`src/rtl/la_spram_arb_pkg.sv`:
```
// Shared definitions for the single-port RAM arbiter: FSM state encoding
// and the pointer-width helper used to size round-robin indices.
package la_spram_arb_pkg;

   typedef enum logic {
      ST_INIT = 1'b0,
      ST_RUN  = 1'b1
   } arb_state_t;

   // Ceiling log2, never less than 1 so a pointer always has at least one bit.
   function automatic int clog2(input int n);
      int r;
      r = 0;
      while ((1 << r) < n) begin
         r = r + 1;
      end
      if (r < 1) begin
         r = 1;
      end
      return r;
   endfunction

endpackage

```
`src/rtl/la_rr_arbiter.sv`:
```
// Combinational round-robin picker: the winner is the first asserted request
// at or after ptr, scanning upward and wrapping modulo N.
module la_rr_arbiter
   import la_spram_arb_pkg::*;
#(
   parameter int  N  = 2,
   localparam int PW = clog2(N)
) (
   input  logic [N-1:0]  req,
   input  logic [PW-1:0] ptr,
   output logic [N-1:0]  gnt,
   output logic [PW-1:0] gnt_idx
);

   logic [PW-1:0] pos;
   logic          found;

   // Scan N positions starting at ptr; the first hit wins.
   always_comb begin
      gnt     = '0;
      gnt_idx = '0;
      found   = 1'b0;
      pos     = '0;
      for (int k = 0; k < N; k++) begin
         if (int'(ptr) + k >= N) begin
            pos = PW'(int'(ptr) + k - N);
         end else begin
            pos = PW'(int'(ptr) + k);
         end
         if (!found && req[pos]) begin
            found    = 1'b1;
            gnt[pos] = 1'b1;
            gnt_idx  = pos;
         end
      end
   end

endmodule

```
`src/rtl/la_spram_arbiter.sv`:
```
// Round-robin sharing of one single-port RAM among N requesters.
// Grants are same-cycle; read data returns one cycle after acceptance.
// Optional feature macro: LA_SPRAM_ARB_INIT_EN adds a post-reset zero-fill
// sequencer that writes every RAM address before requesters are served.
module la_spram_arbiter
   import la_spram_arb_pkg::*;
#(
   parameter int N  = 2,
   parameter int DW = 32,
   parameter int AW = 10
) (
   input  logic            clk,
   input  logic            reset,
   input  logic [N-1:0]    req_valid,
   output logic [N-1:0]    req_ready,
   input  logic [N-1:0]    req_we,
   input  logic [N*AW-1:0] req_addr,
   input  logic [N*DW-1:0] req_wmask,
   input  logic [N*DW-1:0] req_din,
   output logic [N-1:0]    rsp_valid,
   output logic [DW-1:0]   rsp_dout,
   output logic            init_done,
   output logic            mem_ce,
   output logic            mem_we,
   output logic [DW-1:0]   mem_wmask,
   output logic [DW-1:0]   mem_din,
   output logic [AW-1:0]   mem_addr,
   input  logic [DW-1:0]   mem_dout
);

   localparam int PW = clog2(N);

   logic [AW-1:0] addr_arr  [N];
   logic [DW-1:0] wmask_arr [N];
   logic [DW-1:0] din_arr   [N];

   logic [N-1:0]  gnt;
   logic [PW-1:0] gnt_idx;
   logic          any_gnt;

   logic [PW-1:0] ptr_q, ptr_d;
   logic [N-1:0]  rsp_valid_q, rsp_valid_d;

   logic          in_run;
   logic          in_init;
   logic [AW-1:0] init_addr;

   // Unpack the flat per-requester buses into indexable arrays.
   for (genvar gi = 0; gi < N; gi++) begin : g_unpack
      assign addr_arr[gi]  = req_addr[gi*AW +: AW];
      assign wmask_arr[gi] = req_wmask[gi*DW +: DW];
      assign din_arr[gi]   = req_din[gi*DW +: DW];
   end

   la_rr_arbiter #(.N(N)) u_arb (
      .req     (req_valid),
      .ptr     (ptr_q),
      .gnt     (gnt),
      .gnt_idx (gnt_idx)
   );

   assign any_gnt = |gnt;

`ifdef LA_SPRAM_ARB_INIT_EN
   arb_state_t    state_q, state_d;
   logic [AW-1:0] cnt_q, cnt_d;
   logic          init_done_q, init_done_d;

   // Zero-fill sequencing: one address per cycle, hand over to RUN after the last.
   always_comb begin
      state_d     = state_q;
      cnt_d       = cnt_q;
      init_done_d = init_done_q;
      if (state_q == ST_INIT) begin
         cnt_d = cnt_q + AW'(1);
         if (cnt_q == {AW{1'b1}}) begin
            state_d     = ST_RUN;
            init_done_d = 1'b1;
         end
      end
   end

   assign in_run    = (state_q == ST_RUN);
   assign in_init   = (state_q == ST_INIT);
   assign init_addr = cnt_q;
   assign init_done = init_done_q;
`else
   assign in_run    = 1'b1;
   assign in_init   = 1'b0;
   assign init_addr = '0;
   assign init_done = 1'b1;
`endif

   // RAM port mux: fill pattern during INIT, the granted request during RUN.
   always_comb begin
      req_ready = '0;
      mem_ce    = 1'b0;
      mem_we    = 1'b0;
      mem_wmask = '0;
      mem_din   = '0;
      mem_addr  = '0;
      if (!reset) begin
         if (in_init) begin
            mem_ce    = 1'b1;
            mem_we    = 1'b1;
            mem_wmask = '1;
            mem_addr  = init_addr;
         end else if (in_run) begin
            req_ready = gnt;
            mem_ce    = any_gnt;
            mem_we    = |(gnt & req_we);
            for (int i = 0; i < N; i++) begin
               if (gnt[i]) begin
                  mem_addr  = mem_addr  | addr_arr[i];
                  mem_wmask = mem_wmask | wmask_arr[i];
                  mem_din   = mem_din   | din_arr[i];
               end
            end
         end
      end
   end

   // Pointer advances past the winner; an accepted read schedules its response.
   always_comb begin
      ptr_d       = ptr_q;
      rsp_valid_d = '0;
      if (in_run && any_gnt) begin
         ptr_d       = (gnt_idx == PW'(N-1)) ? '0 : gnt_idx + PW'(1);
         rsp_valid_d = gnt & ~req_we;
      end
   end

   // All state registers, synchronous reset.
   always_ff @(posedge clk) begin
      if (reset) begin
         ptr_q       <= '0;
         rsp_valid_q <= '0;
`ifdef LA_SPRAM_ARB_INIT_EN
         state_q     <= ST_INIT;
         cnt_q       <= '0;
         init_done_q <= 1'b0;
`endif
      end else begin
         ptr_q       <= ptr_d;
         rsp_valid_q <= rsp_valid_d;
`ifdef LA_SPRAM_ARB_INIT_EN
         state_q     <= state_d;
         cnt_q       <= cnt_d;
         init_done_q <= init_done_d;
`endif
      end
   end

   // A reset arriving while a response is due suppresses that response.
   assign rsp_valid = reset ? '0 : rsp_valid_q;
   assign rsp_dout  = (|rsp_valid) ? mem_dout : '0;

endmodule

```
`config.mk`:
```
export PLATFORM = ihp-sg13g2
export DESIGN_NAME = la_spram_arbiter
export DESIGN_NICKNAME = d
export VERILOG_FILES = /design/src/rtl/la_spram_arb_pkg.sv /design/src/rtl/la_rr_arbiter.sv /design/src/rtl/la_spram_arbiter.sv
export SDC_FILE = /design/constraint.sdc
export NUM_CORES = 1
export LEC_CHECK = 0
export BUFFER_PORTS_ARGS = -buffer_cell sg13g2_buf_2
export CORE_ASPECT_RATIO = 0.6
export CORE_MARGIN = 20
export CORE_UTILIZATION = 23
export DETAILED_ROUTE_END_ITERATION = 10
export PLACE_DENSITY = 0.65
export SYNTH_ARGS = -nofsm -noshare
export SYNTH_HDL_FRONTEND = slang
export SYNTH_HIERARCHICAL = 1
export SYNTH_SLANG_ARGS = --single-unit
export TNS_END_PERCENT = 5
```
`constraint.sdc`:
```
create_clock -name clk -period 1.6 [get_ports clk]
set_input_delay 0 -clock clk [delete_from_list [all_inputs] [get_ports clk]]
set_output_delay 0 -clock clk [all_outputs]
set_load 0.01 [all_outputs]
```
==> results.toml, run 1 <==
[status]
status = "completed"

[yosys]
ys_warn_count = 4
synth.distinct_cells = 18
yosys_area_um2 = 2680
syn_inst = 270
synth_seq_cells = 3
synth_area_per_cell_um2 = 9.94
seq_area_frac_synth_pct = 5.48
syn_area_um2 = 2680

[global_route]
grt_max_degree = 9
grt_pass1_vias = 2897
grt_pass1_wl_um = 22600
antenna_found_initial = 0
grt-ovfl-total = 0
grt_usage_pct = 9.15

[cells_and_area]
fin_area_um2 = 5350
fill_cells = 717
drive_gt1_share_pct = 52.0
layoutNonFillerInstCount = 590
syn2layout_area_growth_pct = 99.4
diodes = 0
final_nets = 777
final_util_pct = 48.4

[detailed_routing]
avgRoutedWirePerCell_um = 28.2
dr.pass1.iters = 4
wl_metal3_um = 8210
drt-initial-drc-count = 193
finalWirelength_um = 16600
metal2Wirelength_um = 7980
drc = 0
wl_metal4_um = 433
vias = 2925
ant_nets = 0
viasPerCell = 4.96

[clock_network]
clockRootBuffer = "buf_8"
cts_sinks = 3
clk_pin_slew_ns = 0.02
cts_max_path_buffers = 2
numCtsBuffers = 3
cts_tree = "built"
post-cts-setup-buffers = 0
htreeDepth = 1
insertion_delay_ns = 0.12

[timing]
fin_tns_setup_ns = 0
fanout_violations = 0
setup_slack_ns = 0.369
grt_setup_unrepaired = "false"
period_share_pct = 76.9
worstMarginPinSlew_ns = 0.271
fin_skew_ns = 0.000899
slew_headroom_pct = 89.2
hold_viol = 0
timing.fmax_mhz = 812
drv_slew = 0
fin_crit_ns = 1.23
setup_viol = 0

[critical_path]
worstPathMaxFanout = 8
cp_data_arrival_time_ns = 1.23
end_kind = "primary output"
cp-start-kind = "flop"
crit_type = "reg -> out"
crit_required_ns = 1.60

[place]
io_buffer_count = 297
place_area_um2 = 5260
hpwl_um = 15100
routabilityCongestion = 0.659
dp.cells = 585
place_worst_setup_slack_ns = 0.491

[floorplan]
fp.dieH_um = 124
tapCellCount = 0
row_count = 21
io_pins = 299
core_um2 = 11000
die_area_um2 = 22200
die_w_um = 179
start_util_pct = 24.3

[power]
powerDensity_nw_per_um2 = 156
irDropWorstVdd_mv = 1.48
cellLeakagePower_nw = 393

[worst_hold_path]
min_path_type = "in -> reg"

[job]
cap_violations = 0
==> flip-flops by register name (all words and copies together) (netlist names) <==
name and count:
rsp_valid_q 2, ptr_q 1
==> final cells by class <==
class | instances | area [um2] | area share, %
repair buffers | 349 | 3120 | 58.2
multi-input cells | 197 | 1800 | 33.7
inverters | 33 | 180 | 3.36
flip-flops and latches | 3 | 147 | 2.75
clock buffers | 3 | 70.8 | 1.32
tie cells | 4 | 29.0 | 0.543
clock inverters | 1 | 5.44 | 0.102
==> metrics by stage <==
step | total power, mW | hold slack, ns
floorplan | 0.387 | 0.0528
finish | 0.836 | 0.0110
CTS | 0.838 | 0.00604
global route | 0.891 | 0.00700
global placement | 0.645 | 0.125
detailed placement | 0.657 | 0.123
==> power breakdown <==
part / internal [mW] / switching [mW]
Combinational: 0.280 / 0.271
Sequential: 0.107 / 0.00166
Clock: 0.139 / 0.0366
Total: 0.527 / 0.309
==> worst max-delay path, stage by stage (launching register included) <==
cell and delay, ns:
dfrbpq_1 0.18, nand2b_1 0.07, and2_1 0.18, buf_1 0.20, buf_1 0.20, a22oi_1 0.11, nor2_1 0.07, buf_2 0.10
==> timing repair <==
item / in CTS / in global routing
gates resized for setup: 0 / 0
hold endpoints to repair: 1 / 0
hold buffers: 1 / 0
==> cells in the final DEF, fill, tap and decap left out, types with 2 or more instances in the layout <==
cell      count
inv_1        34
buf_1        48
a22oi_1      75
nor2b_2       2
nor2_2        2
tiehi         4
nor2b_1       5
buf_8         5
nor3_1       32
dfrbpq_1      3
buf_2       298
nor2_1       77
==> cell usage after synthesis <==
cell type  instances  area share [%]
a21oi_1            1            0.34
a22oi_1           75              30
and2_1             1            0.34
buf_1              2            0.54
buf_16             2             3.4
buf_2             21             7.1
buf_4              1            0.54
buf_8             10             8.8
dfrbpq_1           3             5.5
inv_1             33             6.7
mux2_1             1            0.68
nand2b_1           1            0.34
nor2_1            77              21
nor2_2             2            0.81
nor2b_1            5             1.7
nor2b_2            2            0.95
nor3_1            32              11
tiehi              1            0.27
==> worst paths after layout <==
kind | startpoint | to | slack (ns) | depth (start not counted)
max | ptr_q | mem_din[19] | 0.37 | 7
min | req_we[0] | rsp_valid_q[0] | 0.01 | 2
max reg2reg | ptr_q | ptr_q | 0.58 | 5
min reg2reg | ptr_q | ptr_q | 0.40 | 2
==> per-layer routing <==
layer,part of all wire (%),global-route usage (%)
Metal2,48,21.4
Metal3,49,15.7
Metal4,2.6,0
Metal5,0,0
==> logic make-up (layout without fill, tap and decap cells) <==
group | count (synthesis) | in the layout | synth area share (%)
AO/OA/AOI/OAI | 76 | 76 | 30.7
flip-flops | 3 | 3 | 5.48
buffers and inverters | 69 | 386 | 27.1
other | 1 | 4 | 0.271
AND/OR/NAND/NOR | 120 | 120 | 35.8
multiplexers | 1 | 1 | 0.677
No activity file was read; power rests on OpenSTA's default activity.
==> inputs of run 2 (changes only) <==
ABC_AREA = 1   (was not set)
PLACE_DENSITY = 0.67   (was 0.65)
clock period = 1.3 ns   (was 1.6 ns; I/O delays follow)
==> results.toml, run 2 <==
[floorplan]
fp.dieH_um = 122
core_um2 = 10200
start_util_pct = 24.9
tapCellCount = 0
row_count = 20
die_w_um = 176
die_area_um2 = 21400
io_pins = 299

[timing]
fin_tns_setup_ns = 0
setup_viol = 0
slew_headroom_pct = 93.6
timing.fmax_mhz = 841
fin_crit_ns = 1.19
grt_setup_unrepaired = "false"
worstMarginPinSlew_ns = 0.162
drv_slew = 0
fanout_violations = 0
period_share_pct = 91.4
hold_viol = 0
setup_slack_ns = 0.111
hold_ws_ns = 0.0833
fin_skew_ns = 0.00436

[place]
place_area_um2 = 5270
io_buffer_count = 297
routabilityCongestion = 0.657
place_worst_setup_slack_ns = 0.224
hpwl_um = 14500

[critical_path]
crit_required_ns = 1.30
cp-start-kind = "flop"
crit_type = "reg -> out"
end_kind = "primary output"
worstPathMaxFanout = 8
cp_data_arrival_time_ns = 1.19

[yosys]
yosys-mux-area-fraction_pct = 0
synth-xor-area-share_pct = 0
synth_comb_area_leader = "simple AND/OR/NAND/NOR gates"
yosysMostFrequentCell = "inv_1"
synth_seq_cells = 3
syn_inst = 306
synth.largest_area_cell = "o21ai_1"
synth_flop_cell = "dfrbpq_1"
ys_warn_count = 4
syn_area_um2 = 2550
synth_area_per_cell_um2 = 8.34
synth_top_area_share_pct = 26.7
synth-compound-area-share_pct = 27.8
synth.distinct_cells = 15
yosys.area_share.simple_pct = 37.1
seq_area_frac_synth_pct = 5.76
ys_top_cells_by_area = "o21ai_1, nand2_1, inv_1, nor2b_1, dfrbpq_1"
synth_common_cells = "inv_1, nand2_1, o21ai_1"

[worst_hold_path]
min_path_type = "in -> reg"

[global_route]
grt_max_degree = 9
antenna_found_initial = 0
grt_usage_pct = 9.08
grt_pass1_wl_um = 21000
grt-ovfl-total = 0
grt_pass1_vias = 2703

[status]
status = "completed"

[power]
cellLeakagePower_nw = 345
irDropWorstVdd_mv = 3.61
finalPower_uw = 861
powerDensity_nw_per_um2 = 160

[detailed_routing]
avgRoutedWirePerCell_um = 25.0
finalWirelength_um = 15700
dr.pass1.iters = 4
viasPerCell = 4.40
drt-initial-drc-count = 81
drc = 0
vias = 2761
ant_nets = 0

[cells_and_area]
final_cell_mix = "buf_2, inv_1, nand2_1"
fin_area_um2 = 5380
regMostFlops = "rsp_valid_q"
syn2layout_area_growth_pct = 111
diodes = 0
layout_commonest_cell = "buf_2"
drive_gt1_share_pct = 50.8
largest_reg_flops = 2
largestRegisters = "rsp_valid_q (2), ptr_q (1)"
final_nets = 815

[clock_network]
cts_tree = "built"
htreeDepth = 1
clk_pin_slew_ns = 0.03
clockRootBuffer = "buf_4"
cts_max_path_buffers = 2
insertion_delay_ns = 0.16
numCtsBuffers = 3
cts_sinks = 3

[job]
cap_violations = 0
[run 2: final timing paths]
check	from	to	slack (ns)	cells past startpoint
max	ptr_q	mem_addr[0]	0.11	8
min	reset	ptr_q	0.08	4
max reg2reg	ptr_q	rsp_valid_q[0]	0.51	6
min reg2reg	ptr_q	ptr_q	0.41	4
[run 2: power breakdown]
group          switching [mW]  internal [mW]
clock                  0.0354         0.0860
combinational           0.279          0.326
sequential            0.00279          0.131
total                   0.317          0.543
[run 2: kinds of logic (layout without fill, tap and decap cells)]
logic type | count (synthesis) | count (layout)
AO/OA/AOI/OAI | 77 | 77
buffers and inverters | 105 | 424
AND/OR/NAND/NOR | 120 | 120
flip-flops | 3 | 3
other | 1 | 4
[run 2: critical path, stage by stage (launching register included)]
cell and delay, ns:
dfrbpq_1 0.21, a21oi_2 0.08, inv_1 0.05, nor2_2 0.13
buf_1 0.13, buf_1 0.17, nand2_1 0.08, o21ai_1 0.06
buf_2 0.12
[run 2: stage by stage]
step | cells | utilization [%]
finish | 628 | 52.5
CTS | 625 | 52.3
global placement | 619 | 51.5
floorplan | 309 | -
detailed placement | 619 | 51.5
global route | 628 | 52.5
[run 2: timing repair]
item / 4_1_cts / 5_1_grt
gates resized for setup: 0 / 3
endpoints found under the setup margin: 0 / 28
hold endpoints to repair: 2 / 0
setup buffers: 0 / 3
hold buffers: 2 / 0
[run 2: metal layers]
metal	global-route usage, %	wire length (um)	vias up
Metal1	-	-	1534
Metal2	21.2	7840	1180
Metal3	15.8	7650	47
Metal4	0	193	0
Metal5	0	0	-
[run 2: cell type report]
class / instances / area (um2)
clock buffers: 3 / 43.5
fillers: 637 / 4860
multi-input cells: 197 / 1650
tie cells: 4 / 29.0
repair buffers: 336 / 3030
clock inverters: 1 / 5.44
flip-flops and latches: 3 / 147
inverters: 84 / 468
==> inputs of run 3 (changes only) <==
CORE_MARGIN = 17   (was 20)
GPL_TIMING_DRIVEN = 0   (was not set)
SLEW_MARGIN = 15   (was not set)
==> results.toml, run 3 (synthesized netlist as in run 2, its figures left out) <==
[status]
status = "completed"

[floorplan]
start_util_pct = 23.7
io_pins = 299
tapCellCount = 0
die_w_um = 170
die_area_um2 = 19600
fp.dieH_um = 116
core_um2 = 10700
row_count = 21

[timing]
slew_headroom_pct = 92.9
fin_skew_ns = 0.000873
worstMarginPinSlew_ns = 0.177
drv_slew = 0
hold_viol = 0
grt_setup_unrepaired = "false"
fanout_violations = 0
period_share_pct = 91.8
fin_crit_ns = 1.19
timing.fmax_mhz = 838
hold_ws_ns = 0.0902
setup_viol = 0
setup_slack_ns = 0.107

[clock_network]
cts_max_path_buffers = 2
numCtsBuffers = 3
htreeDepth = 1
clk_pin_slew_ns = 0.03
cts_sinks = 3
clockRootBuffer = "buf_4"
insertion_delay_ns = 0.15
cts_tree = "built"

[critical_path]
crit_type = "reg -> out"
cp_data_arrival_time_ns = 1.19
reg2reg_slack_ns = 0.39
crit_required_ns = 1.30
end_kind = "primary output"
cp-start-kind = "flop"
worstPathMaxFanout = 8

[power]
irDropWorstVdd_mv = 3.21
finalPower_uw = 887
powerDensity_nw_per_um2 = 159
cellLeakagePower_nw = 360

[cells_and_area]
final_cell_mix = "buf_2, inv_1, nand2_1"
syn2layout_area_growth_pct = 119
layoutNonFillerInstCount = 635
fin_area_um2 = 5600
largestRegisters = "rsp_valid_q (2), ptr_q (1)"
final_nets = 822
largest_reg_flops = 2
diodes = 0
regMostFlops = "rsp_valid_q"
layout_commonest_cell = "buf_2"
drive_gt1_share_pct = 52.6

[detailed_routing]
vias = 2770
dr.pass1.iters = 4
metal2Wirelength_um = 7810
finalWirelength_um = 14300
ant_nets = 0
drc = 0
viasPerCell = 4.36
wl_metal3_um = 6260
avgRoutedWirePerCell_um = 22.5
drt-initial-drc-count = 76
wl_metal4_um = 202

[global_route]
grt-ovfl-total = 0
grt_pass1_wl_um = 20500
grt_pass1_vias = 2848
grt_max_degree = 9
grt_usage_pct = 9.04
antenna_found_initial = 0

[place]
hpwl_um = 13100
io_buffer_count = 297
place_worst_setup_slack_ns = -0.0557
place_area_um2 = 5410
dp.cells = 625
routabilityCongestion = 0.612

[worst_hold_path]
min_path_type = "in -> reg"

[job]
cap_violations = 0
==> run 3: cell types whose count changed in the layout (fill, tap and decap cells not counted), sizes merged <==
| cell | change |
|---|---|
| buf | +7 |
==> run 3: path summary, 6_finish.rpt <==
kind	from	endpoint	cells after the start
setup reg to reg	ptr_q	rsp_valid_q[1]	9
setup / recovery	ptr_q	mem_addr[6]	10
hold / removal	reset	ptr_q	4
hold reg to reg	ptr_q	ptr_q	4
==> run 3: report_power, final <==
| part | total, mW | switching, mW | internal (mW) |
|---|---|---|---|
| registers | 0.135 | 0.00274 | 0.132 |
| logic | 0.634 | 0.278 | 0.355 |
| clock network | 0.118 | 0.0319 | 0.0860 |
| total | 0.887 | 0.313 | 0.574 |
==> run 3: through the flow <==
| step | util, % | setup TNS [ns] |
|---|---|---|
| after floorplan | - | 0 |
| after CTS | 51.5 | 0 |
| after detailed placement | 50.3 | -0.612 |
| after global placement | 49.0 | 0 |
| final | 52.1 | 0 |
| after global routing | 52.1 | 0 |
==> run 3: layer usage <==
| metal | share of wire, % | GRT usage, % | vias to the layer above |
|---|---|---|---|
| Metal2 | 55 | 22.5 | 1195 |
| Metal5 | 0 | 0 | - |
| Metal4 | 1.4 | 0 | 0 |
| Metal1 | - | - | 1547 |
| Metal3 | 44 | 14.5 | 28 |
==> run 3: final cells by class <==
type                       instances  area, um2
fill                             717       5150
inverter                          84        468
timing repair buffer             323       2980
sequential                         3        149
tie                                4       29.0
clock inverter                     1       5.44
buffer                            20        267
multi-input combinational        197       1650
clock buffer                       3       43.5
==> run 3: repair_timing <==
action	CTS	global route
setup buffers	1	4
pin swaps	2	6
setup endpoints to repair	47	42
hold endpoints to repair	2	0
gates resized for setup	14	6
hold buffers	2	0
==> run 3: worst max-delay path, cell delays in order, from the launching register on <==
cell and delay [ns]:
dfrbpq_2 0.21, inv_4 0.03, a21oi_2 0.08, inv_1 0.05, nor2_2 0.07, inv_2 0.05
buf_4 0.08, buf_4 0.08, buf_1 0.14, o21ai_1 0.13, buf_2 0.12
